### src/rtl/rom_fetch_master.sv
`default_nettype none
// ---------------------------------------------------------------------------
// rom_fetch_master - AXI4 read-only fetch master with a 4-word line buffer
// Rev 1.0
// ---------------------------------------------------------------------------
module rom_fetch_master #(
   parameter int              ID_W     = 4,
   parameter logic [ID_W-1:0] ARID_VAL = '0
) (
   input  logic            ACLK,
   input  logic            ARESETn,
   input  logic            req_i,
   input  logic [31:0]     addr_i,
   input  logic            flush_i,
   output logic            done_o,
   output logic [31:0]     rdata_o,
   output logic            err_o,
   output logic [ID_W-1:0] ARID_M,
   output logic [31:0]     ARADDR_M,
   output logic [3:0]      ARLEN_M,
   output logic [2:0]      ARSIZE_M,
   output logic [1:0]      ARBURST_M,
   output logic            ARVALID_M,
   input  logic            ARREADY_M,
   input  logic [ID_W-1:0] RID_M,
   input  logic [31:0]     RDATA_M,
   input  logic [1:0]      RRESP_M,
   input  logic            RLAST_M,
   input  logic            RVALID_M,
   output logic            RREADY_M,
   output logic [ID_W-1:0] AWID_M,
   output logic [31:0]     AWADDR_M,
   output logic [3:0]      AWLEN_M,
   output logic [2:0]      AWSIZE_M,
   output logic [1:0]      AWBURST_M,
   output logic            AWVALID_M,
   output logic [31:0]     WDATA_M,
   output logic [3:0]      WSTRB_M,
   output logic            WLAST_M,
   output logic            WVALID_M,
   output logic            BREADY_M
);

   typedef enum logic [1:0] {
      IDLE = 2'd0,
      ARQ  = 2'd1,
      RDAT = 2'd2,
      DONE = 2'd3
   } state_t;

   state_t      state, state_nxt;
   logic [27:0] line_tag;
   logic        line_valid;
   logic [31:0] line_word [4];
   logic [31:2] fetch_addr;
   logic [1:0]  cnt;
   logic        burst_err;
   logic        flush_seen;
   logic        hit_done;
   logic        hit;
   logic        start_miss;
   logic        rbeat;
   logic        beat_err;
   logic        unused_inputs;

   assign unused_inputs = ^{RID_M, addr_i[1:0]};

   assign rbeat = (state == RDAT) && RVALID_M;
   // A last flag off beat 3, or a missing one on beat 3, is a malformed burst.
   assign beat_err = (RRESP_M != 2'b00) || (RLAST_M != (cnt == 2'd3));

   always_comb begin
      state_nxt  = state;
      hit        = 1'b0;
      start_miss = 1'b0;
      case (state)
         IDLE: begin
            // The request stays high during its own done cycle; ignore it then.
            if (req_i && !hit_done) begin
               if (line_valid && (line_tag == addr_i[31:4]) && !flush_i) begin
                  hit = 1'b1;
               end else begin
                  start_miss = 1'b1;
                  state_nxt  = ARQ;
               end
            end
         end
         ARQ:     if (ARREADY_M) state_nxt = RDAT;
         RDAT:    if (RVALID_M && RLAST_M) state_nxt = DONE;
         DONE:    state_nxt = IDLE;
         default: state_nxt = IDLE;
      endcase
   end

   always_ff @(posedge ACLK or negedge ARESETn) begin
      if (!ARESETn) state <= IDLE;
      else          state <= state_nxt;
   end

   always_ff @(posedge ACLK or negedge ARESETn) begin
      if (!ARESETn) begin
         line_tag   <= '0;
         line_valid <= 1'b0;
         fetch_addr <= '0;
         cnt        <= 2'd0;
         burst_err  <= 1'b0;
         flush_seen <= 1'b0;
         hit_done   <= 1'b0;
      end else begin
         hit_done <= hit;
         if (hit || start_miss) fetch_addr <= addr_i[31:2];
         if (state == IDLE && flush_i) line_valid <= 1'b0;
         if (start_miss) begin
            line_valid <= 1'b0;
            burst_err  <= 1'b0;
            flush_seen <= 1'b0;
         end
         if (state != IDLE && flush_i) flush_seen <= 1'b1;
         if (state == ARQ && ARREADY_M) cnt <= 2'd0;
         if (rbeat) begin
            cnt <= cnt + 2'd1;
            if (beat_err) burst_err <= 1'b1;
         end
         if (state == DONE) begin
            line_tag   <= fetch_addr[31:4];
            line_valid <= !burst_err && !flush_seen && !flush_i;
         end
      end
   end

   always_ff @(posedge ACLK) begin
      if (rbeat) line_word[cnt] <= RDATA_M;
   end

   assign done_o  = (state == DONE) || hit_done;
   assign rdata_o = done_o ? line_word[fetch_addr[3:2]] : 32'h0;
   assign err_o   = (state == DONE) && burst_err;

   assign ARVALID_M = (state == ARQ);
   assign ARADDR_M  = {fetch_addr[31:4], 4'h0};
   assign ARLEN_M   = 4'd3;
   assign ARSIZE_M  = 3'b010;
   assign ARBURST_M = 2'b01;
   assign ARID_M    = ARID_VAL;
   assign RREADY_M  = (state == RDAT);

   assign AWID_M    = '0;
   assign AWADDR_M  = 32'h0;
   assign AWLEN_M   = 4'd0;
   assign AWSIZE_M  = 3'd0;
   assign AWBURST_M = 2'd0;
   assign AWVALID_M = 1'b0;
   assign WDATA_M   = 32'h0;
   assign WSTRB_M   = 4'h0;
   assign WLAST_M   = 1'b0;
   assign WVALID_M  = 1'b0;
   assign BREADY_M  = 1'b1;

endmodule
`default_nettype wire

### config.mk
export PLATFORM = asap7
export DESIGN_NAME = rom_fetch_master
export DESIGN_NICKNAME = d
export VERILOG_FILES = /design/src/rtl/rom_fetch_master.sv
export SDC_FILE = /design/constraint.sdc
export NUM_CORES = 1
export LEC_CHECK = 0
export BUFFER_PORTS_ARGS = -buffer_cell BUFx2_ASAP7_75t_R
export CAP_MARGIN = 25
export CORE_ASPECT_RATIO = 0.75
export CORE_MARGIN = 1
export CORE_UTILIZATION = 45
export CORNER = BC
export DETAILED_ROUTE_END_ITERATION = 10
export GPL_TIMING_DRIVEN = 0
export PLACE_DENSITY_LB_ADDON = 0.08
export SETUP_SLACK_MARGIN = 10.0
export SYNTH_ARGS = -nofsm -noshare
export SYNTH_HDL_FRONTEND = slang
export SYNTH_SLANG_ARGS = --single-unit
### constraint.sdc
# times in ps, capacitances in fF
create_clock -name ACLK -period 250 [get_ports ACLK]
set_input_delay 37.5 -clock ACLK [delete_from_list [all_inputs] [get_ports ACLK]]
set_output_delay 37.5 -clock ACLK [all_outputs]
set_load 2 [all_outputs]
==> impl.org, run 1 <==
** Pwr
- Power Total :: between 6 and 7 mW
- The internal power of the cells totals 4.54 mW.
- Proportion of power drawn by combinational gates :: 0.474
- Net Switching :: between 2 and 2.5 mW
- Of the total power, the share spent switching nets is 0.329.
- In this run the static leakage power is 113 nW.
- Clock network fraction of total power :: 0.145
- Power per cell area :: ~37000 mW/mm2
- Of the total power, registers draw 0.381.
- VDD sags by at most 10.1 mV.

** Clocking
- CTS H-Tree Depth :: 4
- The clock passes through at most 2 buffers.
- TritonCTS built the clock tree.
- The clock net in this run drives a total of between 150 and 200 sinks.
- Worst-Skew Late Latency :: between 60 and 70 ps
- Register clock-pin slew on the reported worst setup and hold paths :: approximately 15 ps
- The tree is rooted in a BUFx4.
- The number of clock buffers added by TritonCTS is 17.

** Placement
- DPL Wire Length :: approximately 2300 um
- Placer's final routability congestion estimate :: between 0.5 and 0.6
- Post-Place Cells :: between 1.5k and 2k
- Input and output buffers added on the ports amount to between 100 and 150.
- Timing analysis after detailed placement gives a worst setup slack of ~30 ps.

** Timing
- Setup ws final :: -12.8 ps
- Pin slew with the least headroom to its limit :: between 60 and 70 ps
- Based on the critical path, the design can be clocked at up to about 3800 MHz.
- The number of pins with negative max-slew slack in the final report came to 0.
- Ratio of final minimum period to clock period :: 1.05
- Setup violations remaining at the end of the flow were counted as 32.
- Hold Fails Final Rpt :: 0
- RSZ-0062 raised after global routing :: true
- The worst pin sits at a relative slew slack of 0.808.
- The clock arrives with roughly 5.2 ps of skew.
- The routed design could run at a clock period as short as between 200 and 300 ps.

** Floorplanning
- The die covers ~400 um2.
- Width of the die :: approximately 23 um
- The initial utilization of the core area, before any placement, comes to 0.462.
- In this run the count of I/O pins placed on the die edge is 243.
- The floorplan has 56 rows.
- Core Area :: 311 um2
- Vertical die dimension :: about 17 um

** Detailed routing
- In the final routing, the length of wire on M2 measures about 1500 um.
- Detail Route M4 WL :: around 350 um
- Number of DRC markers after the initial detailed-route iteration :: 148
- Routed WL per cell :: approximately 2.0 um
- For this run, design rule violations remaining after detail routing come to 0.
- Total routed wirelength :: between 3000 and 4000 um
- After detailed routing, the number of vias per cell comes to between 6 and 7.
- Highest layer used for signal routing :: M5
- The first TritonRoute pass finished after 4 iterations.
- Summing over every cut layer, the via total after detailed routing is 10.5k.
- The detail route stage leaves a number of antenna-violating nets equal to 0.
- Length of routed M3 wiring :: approximately 1400 um

** Final layout
- In the final layout, the share of cells above drive strength 1 is 0.489.
- Non-filler cells, final :: between 1.5k and 2k
- Area delta synth->final :: 26.9%
- After the last flow step, the layout net total stands at roughly 1.6k.
- Antenna diode count :: 0
- Once layout is complete, the utilization of the core stands at 0.586.

** Status
- The run finished, with violations left.
- The checks that failed: setup timing.

** Setup path
- The critical path goes through BUFx6f -> BUFx12f -> NAND2x1 -> OA211x2 -> OA21x2 -> BUFx3.
- Of all nets on the critical path, the largest fanout is 10.
- The worst register-to-register path has a depth of 8.
- Number of buffer and inverter instances along the worst setup path :: 3
- The largest single stage delay on the critical path is about 50 ps.
- Total number of cells along the worst setup path :: 6
- Critical path arrival :: between 200 and 250 ps
- STA classifies the critical path startpoint as a flop.
- Grouping stages by cell kind, the critical path spends the most delay in buffers and inverters.
- Required time at the endpoint of the critical path :: 213 ps
- Worst Path Class, Setup :: reg -> out
- Endpoint class of the critical path :: output port
- Max stage delay cell, worst path :: DFFASRHQNx1

** Synthesis
- After synthesis, the netlist uses 35 different library cells.
- Register bit total from synthesis :: roughly 190
- Average footprint of a synthesized cell :: 0.131 um2
- The mapped netlist covers roughly 140 um2.
- Register area share after synthesis :: 0.434
- The cell count after synthesis came out at around 1.1k.
- Synth warnings :: 1

** Global route
- Across every metal layer, demand over resource in global routing totals 0.102.
- For this run the aggregate overflow at the end of global routing stands at 0.
- Maximum number of pins on one net before global-route repair :: 67
- The via count of the first global-routing pass is slightly below 10k.
- The first global-routing pass estimated 5040 um of wire.

** Worst hold path
- The worst hold path passes through 3 cells.
- Worst hold path class :: in -> reg

** Job
- Across the run, the number of max-cap violations was 0.
==> synthesized netlist by cell type, drive strengths merged <==
master     count  area [um2]
NOR2         132        11.5
OR4            2       0.204
AND3           6       0.685
NAND3          1       0.160
OAI21          2       0.233
OA211         66        7.70
NAND2         97        8.49
INV          103        4.52
TIELO          1      0.0437
DFFASRHQN     66        25.0
AO21         160        15.2
AND5           1       0.117
AND4           6       0.612
OR3            1      0.0875
AO22           1       0.131
OR2            4       0.350
AO222          1       0.175
AOI21          1       0.117
OAI22          3       0.437
BUF          194        17.2
DFFHQN       128        37.3
AND2          33        2.89
AOI22          5       0.729
TIEHI          1      0.0437
OA22           3       0.437
XOR2          13        2.08
AO221          1       0.146
OA21          67        6.84
==> through the flow <==
stage	hold WS, ps	TNS [ps]	instance area, um2
CTS	0.0664	-401	180
floorplan	20.6	0	151
global placement	48.2	0	164
global route	0.0309	-684	182
detailed placement	48.0	0	164
finish	2.72	-356	182
==> placed cells by master (no fill, tap or decap), types with 2 or more instances in the layout <==
master,n
OR2x2,4
XOR2x2,13
AO21x1,77
AOI22x1,5
AND4x1,6
INVx4,3
AND3x2,3
TIELOx1,97
BUFx24,2
AO21x2,83
TIEHIx1,71
INVx2,4
OA21x2,67
DFFASRHQNx1,66
AND2x2,33
OAI22x1,3
NOR2x1,132
NAND2x1,96
BUFx12f,29
AND3x1,2
OAI21x1,2
OR4x1,2
BUFx4f,2
INVx3,2
BUFx3,44
BUFx2,372
OA211x2,66
INVx1,102
BUFx6f,6
INVx5,5
DFFHQNx1,128
BUFx10,16
OA22x2,3
==> timing repair <==
action	in CTS	in global routing
gates cloned	6	0
setup endpoints to repair	33	33
resized for setup	89	7
endpoints found under the hold margin	159	59
hold buffers	92	20
pin swaps	0	3
setup buffers	6	1
==> power by group through the flow <==
stage | Clock [mW] | Sequential [mW] | Combinational [mW]
floorplan | 0 | 2.58 | 2.43
global placement | 0 | 2.62 | 2.85
detailed placement | 0 | 2.62 | 2.87
CTS | 0.992 | 2.58 | 3.15
global route | 1.03 | 2.61 | 3.35
finish | 0.982 | 2.58 | 3.21
==> worst paths after layout <==
| check | from | end | slack [ps] |
|---|---|---|---|
| worst max-delay path | fetch_addr[3] | rdata_o[28] | -13 |
| worst min-delay path | RDATA_M[3] | line_word[1][3] | 3 |
| worst max register to register | state[1] | line_word[0][22] | 42 |
| worst min register to register | fetch_addr[28] | line_tag[24] | 47 |
| max in group asynchronous | ARESETn | line_tag[2] | 186 |
| min in group asynchronous | ARESETn | fetch_addr[27] | 4 |
==> worst min-delay path, delay by kind of cell <==
| kind | cells | cell delay, ps |
|---|---|---|
| buffers and inverters | 2 | 26 |
| AOI/OAI and AO/OA | 1 | 15 |
==> state kept, by name, indices dropped and copies added (netlist names) <==
name	cells
line_word	128
fetch_addr	30
line_tag	28
cnt	2
state	2
burst_err	1
flush_seen	1
hit_done	1
line_valid	1
==> metal layers <==
| layer | GRT usage | vias up |
|---|---|---|
| M5 | 0.0253 | 0 |
| M3 | 0.174 | 647 |
| M4 | 0.0374 | 136 |
| M6 | 0 | 0 |
| M7 | 0 | - |
| M2 | 0.269 | 5575 |
| M1 | - | 4151 |
==> final cells by class <==
type | instances | area, um2
Buffer | 194 | 19.7
Clock buffer | 19 | 4.24
Clock inverter | 13 | 1.09
Fill cell | 1699 | 129
Inverter | 103 | 4.52
Multi-Input combinational cell | 606 | 59.4
Sequential cell | 194 | 62.3
Tap cell | 112 | 3.27
Tie cell | 168 | 7.35
Timing Repair Buffer | 260 | 20.4
==> cells by family (layout without fill, tap and decap cells) <==
group,after synthesis,count (layout),share of synthesized area
compound gates,310,310,0.224
xor+xnor,13,13,0.0145
buf+inv,297,589,0.152
flops,194,194,0.434
other cells,2,168,0.000609
simple gates,283,283,0.175
(Power assumes the default switching activity.)
==> inputs of run 2 (changes only) <==
--- a/config.mk
+++ b/config.mk
@@ -5,13 +5,13 @@
 export SDC_FILE = /design/constraint.sdc
 export NUM_CORES = 1
 export LEC_CHECK = 0
-export BUFFER_PORTS_ARGS = -buffer_cell BUFx2_ASAP7_75t_R
 export CAP_MARGIN = 25
 export CORE_ASPECT_RATIO = 0.75
 export CORE_MARGIN = 1
 export CORE_UTILIZATION = 45
 export CORNER = BC
 export DETAILED_ROUTE_END_ITERATION = 10
+export DONT_BUFFER_PORTS = 1
 export GPL_TIMING_DRIVEN = 0
 export PLACE_DENSITY_LB_ADDON = 0.08
 export SETUP_SLACK_MARGIN = 10.0
==> run 2 against run 1 <==
  * The flow still finishes with violations (setup timing)
  * Design area shrank 2.0%
  * Core utilization shrank 1.2 points
  * Clock power grew 14%
  * Global-route usage grew 0.10 points
  * Power grew 1.3%
  * Routed wire length grew 0.86%
  * Combinational power shrank 1%
  * First-iteration DRC count grew 60%
  * Die area is the same
  * Critical path type unchanged
==> impl.org, run 2 (same netlist as run 1, synthesis figures left out) <==
** Timing
- Ratio of final minimum period to clock period :: 1.01
- Setup violations remaining at the end of the flow were counted as 28.
- Final max-slew violation count :: 0
- Worst slew margin relative to its limit :: 0.733
- Min cycle time layout :: ~250 ps
- After layout, the worst setup slack is -1.82 ps.
- For the pin with the worst max-slew slack, the measured transition is roughly 85 ps.
- Achievable frequency :: 3970 MHz
- Setup repair after global routing could not meet its margin everywhere.
- Clock skew on the completed layout was measured at 6.21 ps.
- Hold Fails Final Rpt :: 0

** Final layout
- Commonest non-fill, non-tap cells in the layout :: BUFx2, NOR2x1, DFFHQNx1
- Top flop regs :: line_word: 128 flops, fetch_addr: 30 flops, line_tag: 28 flops
- Compared with the post-synthesis result, the final layout area differs by 24.4%.
- Number of flip-flops under the largest register name :: 128
- More flip-flops sit in one register than any other, and that register is line_word.
- Total Nets Final :: 1563
- Most frequent standard cell in the layout excluding fill and tap cells :: BUFx2
- The repair_antennas step left the layout with diodes totalling 0.
- Share of cells above drive strength 1 :: 0.470

** Floorplanning
- The floorplan has 56 rows.
- # IOs :: about 240
- Die area :: around 400 um2
- The initial utilization of the core area, before any placement, comes to 0.462.
- The floorplan step defined a core boundary enclosing 311 um2.
- Width of the die :: around 23 um
- Vertical die dimension :: ~17 um

** Global route
- The first global-routing pass estimated around 5100 um of wire.
- Residual overflow from global routing :: 0
- GR Util All Layers :: 0.103
- Maximum number of pins on one net before global-route repair :: 67
- Via count of the first global-routing pass :: 9438

** Job
- Number of maximum-capacitance constraint violations :: 0

** Placement
- DPL Wire Length :: between 2000 and 2500 um
- Placer's final routability congestion estimate :: roughly 0.57
- At the placement stage, the worst setup path has a slack of around 41 ps.
- Port Buf Inserts :: 0

** Pwr
- VDD sags by at most 11.7 mV.
- Pleak :: approximately 110 nW
- The completed layout was analyzed and its total power is roughly 7 mW.
- Power spread over the standard cell area amounts to between 30000 and 40000 mW/mm2.

** Setup path
- Kind of launch point of the worst setup path :: flop
- Worst Path Class, Setup :: reg -> out
- Of all nets on the critical path, the largest fanout is 6.
- Data on the critical path is required at its endpoint by about 210 ps.
- Critical path arrival :: approximately 210 ps
- STA classifies the critical path endpoint as an output port.

** Clocking
- After clock tree synthesis, the clock-pin slew on the worst setup and hold paths is around 15 ps.
- Clock tree root driver cell :: BUFx4
- CTS H-Tree Depth :: 4
- Worst-Skew Late Latency :: about 68 ps
- The longest clock path from root to sink contains 2 buffers.
- Number of buffers created by CTS :: 17
- TritonCTS built the clock tree.
- The clock drives slightly below 200 sinks.

** Detailed routing
- Number of DRC markers after the initial detailed-route iteration :: around 240
- For this run, design rule violations remaining after detail routing come to 0.
- Final antenna-violating net count :: 0
- The first detailed-routing pass ran for 4 iterations.
- After detailed routing, the number of vias per cell comes to ~6.5.
- After detailed routing, the average wire length per cell comes to between 2 and 2.5 um.
- Routed vias :: 10.4k
- The routed design has around 3400 um of wire.

** Status
- Outcome :: finished with violations
- Violated checks :: setup timing

** Worst hold path
- The worst hold path belongs to the class in -> reg.
## run 2: cell count changes in the layout (fill, tap and decap cells not counted), sizes merged
cell,change
BUF,-53
CKINVDC,+1
INV,-6
## run 2: final cells by class
class                   count  area (um2)
clock inverters             8        1.02
plain buffers             194        19.8
multi-input cells         606        59.4
clock buffers              24        5.42
flip-flops and latches    194        62.3
tie cells                 168        7.35
repair buffers            202        15.4
inverters                 103        4.52
well taps                 112        3.27
fillers                  1747         133
## run 2: power breakdown
group	switching [mW]	leakage (nW)	total (mW)	internal, mW
Combinational	1.32	78.0	3.17	1.85
Sequential	0.432	26.0	2.58	2.15
Clock	0.476	5.90	1.12	0.641
Total	2.22	110	6.86	4.64
## run 2: path summary, 6_finish.rpt
check,slack (ps),from,cells past startpoint,end
worst max-delay path,-2,fetch_addr[3],5,rdata_o[28]
worst min-delay path,3,req_i,3,fetch_addr[4]
worst max register to register,30,state[1],9,line_word[1][15]
worst min register to register,48,fetch_addr[31],2,line_tag[27]
max in group asynchronous,176,ARESETn,4,line_tag[2]
min in group asynchronous,4,ARESETn,3,fetch_addr[28]
## run 2: per-layer routing
layer	vias up	global-route usage	routed length, um
M7	-	0	0
M6	0	0	0
M5	0	0.0259	122
M4	142	0.0395	372
M3	652	0.177	1400
M2	5567	0.268	1510
M1	4035	-	-
## run 2: metrics by stage
step	std cells	cell area (um2)	TNS, ps	hold WS, ps	util
floorplan	1265	151	0	20.6	-
global placement	1377	154	0	21.8	0.495
detailed placement	1377	154	0	21.7	0.495
CTS	1597	177	-69.0	0.0549	0.569
global route	1611	179	-279	0.123	0.574
finish	1611	179	-23.6	2.65	0.574
## run 2: critical path: stages (launching register included)
cell	delay [ps]
DFFASRHQNx1	50
BUFx6f	20
BUFx12f	17
BUFx6f	15
OA211x2	22
OA21x2	20
## run 2: timing repair
action,CTS,global route
setup buffers,5,0
endpoints found under the setup margin,33,32
hold endpoints to repair,230,53
cloned,4,0
pin swaps,17,1
hold buffers,179,13
resized for setup,67,3
==> inputs of run 3 (changes only) <==
--- a/config.mk
+++ b/config.mk
@@ -8,7 +8,7 @@
 export CAP_MARGIN = 25
 export CORE_ASPECT_RATIO = 0.75
 export CORE_MARGIN = 1
-export CORE_UTILIZATION = 45
+export CORE_UTILIZATION = 60
 export CORNER = BC
 export DETAILED_ROUTE_END_ITERATION = 10
 export DONT_BUFFER_PORTS = 1
==> run 3 against run 2 <==
  * The flow still finishes with violations (setup timing)
  * Register-to-register slack improved by 5 ps
  * Clock skew decreased by 0.89 ps
  * Global-route usage increased by 2.2 points
  * Core utilization increased by 17 points
  * Final cell count decreased by 2.4%
  * Sequential power about the same
  * Routed wire length decreased by 5.2%
  * Worst hold slack got worse by 0.44 ps
  * Worst setup slack improved by 1.4 ps
  * Flip-flop and latch count unchanged
  * Via count increased by 0.65%
==> impl.org, run 3 (same netlist as run 1, synthesis figures left out) <==
** Clocking
- In this run the number of H-tree levels came out at 4.
- The longest clock path from root to sink contains 2 buffers.
- CTS placed an instance of BUFx4 at the clock tree root.
- Worst-Skew Late Latency :: approximately 65 ps
- The tree built by TritonCTS fans out to 194 sinks.
- Register clock-pin slew on the reported worst setup and hold paths :: 14 ps
- CTS tree :: built
- Number of buffers created by CTS :: 17

** Global route
- Via count of the first global-routing pass :: around 9.6k
- GR Util All Layers :: 0.126
- After global routing the overflow that remains totals 0.
- Entering global routing, the biggest net connects 67 pins.
- Wire length of the first global-routing pass :: approximately 4900 um

** Placement
- Post-placement cell area :: about 150 um2
- Port Buf Inserts :: 0
- Placer's final routability congestion estimate :: around 0.57
- Post-Place Cells :: around 1.4k
- Summed over all nets, the half-perimeter wirelength after detailed placement is 2170 um.

** Setup path
- Critical path arrival :: 213 ps
- Required time at the endpoint of the critical path :: between 200 and 250 ps
- Cell with the most instances on the worst path :: BUFx12f
- Kind of launch point of the worst setup path :: flop
- Endpoint class of the critical path :: output port
- On the worst path, the slowest cell contributes a delay of between 40 and 50 ps.
- Max stage delay cell, worst path :: DFFASRHQNx1
- Worst Path Class, Setup :: reg -> out
- The worst register-to-register path has a setup slack of between 30 and 40 ps.
- Walking the worst path, the cells encountered are BUFx6f -> BUFx12f -> BUFx12f -> OA211x2 -> OA21x2.
- Maximum fanout along the worst path :: 10

** Final layout
- Total Nets Final :: about 1.5k
- Number of flip-flops under the largest register name :: 128
- Commonest non-fill, non-tap cells in the layout :: BUFx2, NOR2x1, DFFHQNx1
- Antenna diode count :: 0
- Of the cells placed in the final design, the portion with a size suffix greater than 1 is 0.461.
- Most frequent standard cell in the layout excluding fill and tap cells :: BUFx2
- Counting flops per register, the top entry is line_word.
- The largest registers in the layout are line_word: 128 flops, fetch_addr: 30 flops, line_tag: 28 flops.
- After routing the design area is 175 um2.
- Area delta synth->final :: 21.8%
- Non-filler cells, final :: approximately 1.6k

** Timing
- For the final database, setup skew stands at around 5.3 ps.
- Min cycle time layout :: around 250 ps
- In the post-route analysis, the smallest setup slack over all paths is -0.415 ps.
- The count of final hold-check violations came to 0.
- Final max-slew violation count :: 0
- Worst slew margin relative to its limit :: 0.301
- Achievable frequency :: 3990 MHz
- Pin slew with the least headroom to its limit :: 224 ps
- Final setup violation count :: 5
- RSZ-0062 raised after global routing :: true
- Of the available clock period, the critical path in the final layout requires 1.00.

** Pwr
- Max VDD drop :: ~11 mV
- Pleak :: about 110 nW
- In this run the power density over the cells is between 30000 and 40000 mW/mm2.

** Worst hold path
- The path class of the tightest hold or removal check is in -> reg.

** Status
- Outcome :: finished with violations
- The checks that failed: setup timing.

** Detailed routing
- Dividing the detail-routed wire length by the instance count gives just over 2 um.
- Number of DRC markers after the initial detailed-route iteration :: 272
- Before antenna repair, the detailed router went through 6 iterations.
- Via density :: between 6 and 7
- In the routed design, unresolved DRC markers number 0.
- The final route contains 10.5k vias.
- Final antenna-violating net count :: 0
- The routed design has about 3200 um of wire.

** Floorplanning
- # rows :: 49
- The die is roughly 20 um wide.
- In this run the standard cell core region covers around 240 um2.
- The die is between 15 and 20 um tall.
- Die area :: a little over 300 um2
- Effective utilization at floorplan :: 0.609
- # IOs :: around 240

** Job
- The tool flagged a number of max-cap violations equal to 0.
[run 3: cell count changes in the layout (fill, tap and decap cells not counted), moves of 3 or more]
cell | previous run | this run
BUFx2 | 336 | 317
BUFx3 | 25 | 20
BUFx4f | 3 | 6
BUFx24 | 4 | 1
INVx3 | 0 | 4
[run 3: final timing paths]
kind                               endpoint  depth (start not counted)            from
max                             rdata_o[23]                          5   fetch_addr[3]
min                        line_word[1][30]                          3     RDATA_M[30]
max reg2reg                line_word[1][14]                          9        state[1]
min reg2reg                    line_tag[27]                          2  fetch_addr[31]
max in group asynchronous     fetch_addr[7]                          1         ARESETn
min in group asynchronous      line_tag[15]                          1         ARESETn
[run 3: final cells by class]
class                      count  area (um2)
buffer                       194        19.8
clock buffer                  23        4.49
clock inverter                 8       0.671
fill                        1245        60.9
inverter                     103        4.52
multi-input combinational    606        59.4
sequential                   194        62.3
tap                           98        2.86
tie                          168        7.35
timing repair buffer         178        13.4
[run 3: critical path, delay by kind of cell, from the launching register on]
kind	cells	cell delay, ps
buffers and inverters	3	52
DFF	1	50
AOI/OAI and AO/OA	2	42
[run 3: metrics by stage]
stage | TNS (ps) | util | hold slack [ps] | setup slack [ps] | power (mW)
6_report | -1.55 | 0.742 | 2.21 | -0.415 | 6.71
2_1_floorplan | 0 | - | 20.6 | 63.2 | 5.01
3_5_place_dp | 0 | 0.652 | 21.6 | 44.8 | 5.28
4_1_cts | 0 | 0.737 | 0.184 | 0.418 | 6.61
5_1_grt | -166 | 0.742 | 0.207 | -6.17 | 6.89
3_3_place_gp | 0 | 0.652 | 21.8 | 46.0 | 5.25
[run 3: metal layers]
layer	vias to the layer above	GRT usage	wire, um
M7	-	0	0
M6	0	0	0
M5	0	0.0344	117
M4	119	0.0478	495
M3	846	0.228	1400
M2	5513	0.311	1210
M1	3986	-	-
[run 3: what timing repair did]
action / in CTS / in global routing
endpoints found under the hold margin: 230 / 1
pin swaps: 4 / 9
cloned: 3 / 1
endpoints found under the setup margin: 33 / 32
resized for setup: 58 / 11
setup buffers: 4 / 1
hold buffers: 168 / 1
[run 3: power by group]
part	total [mW]	internal, mW	switching (mW)
Sequential	2.59	2.15	0.440
Combinational	3.16	1.84	1.32
Clock	0.961	0.518	0.443
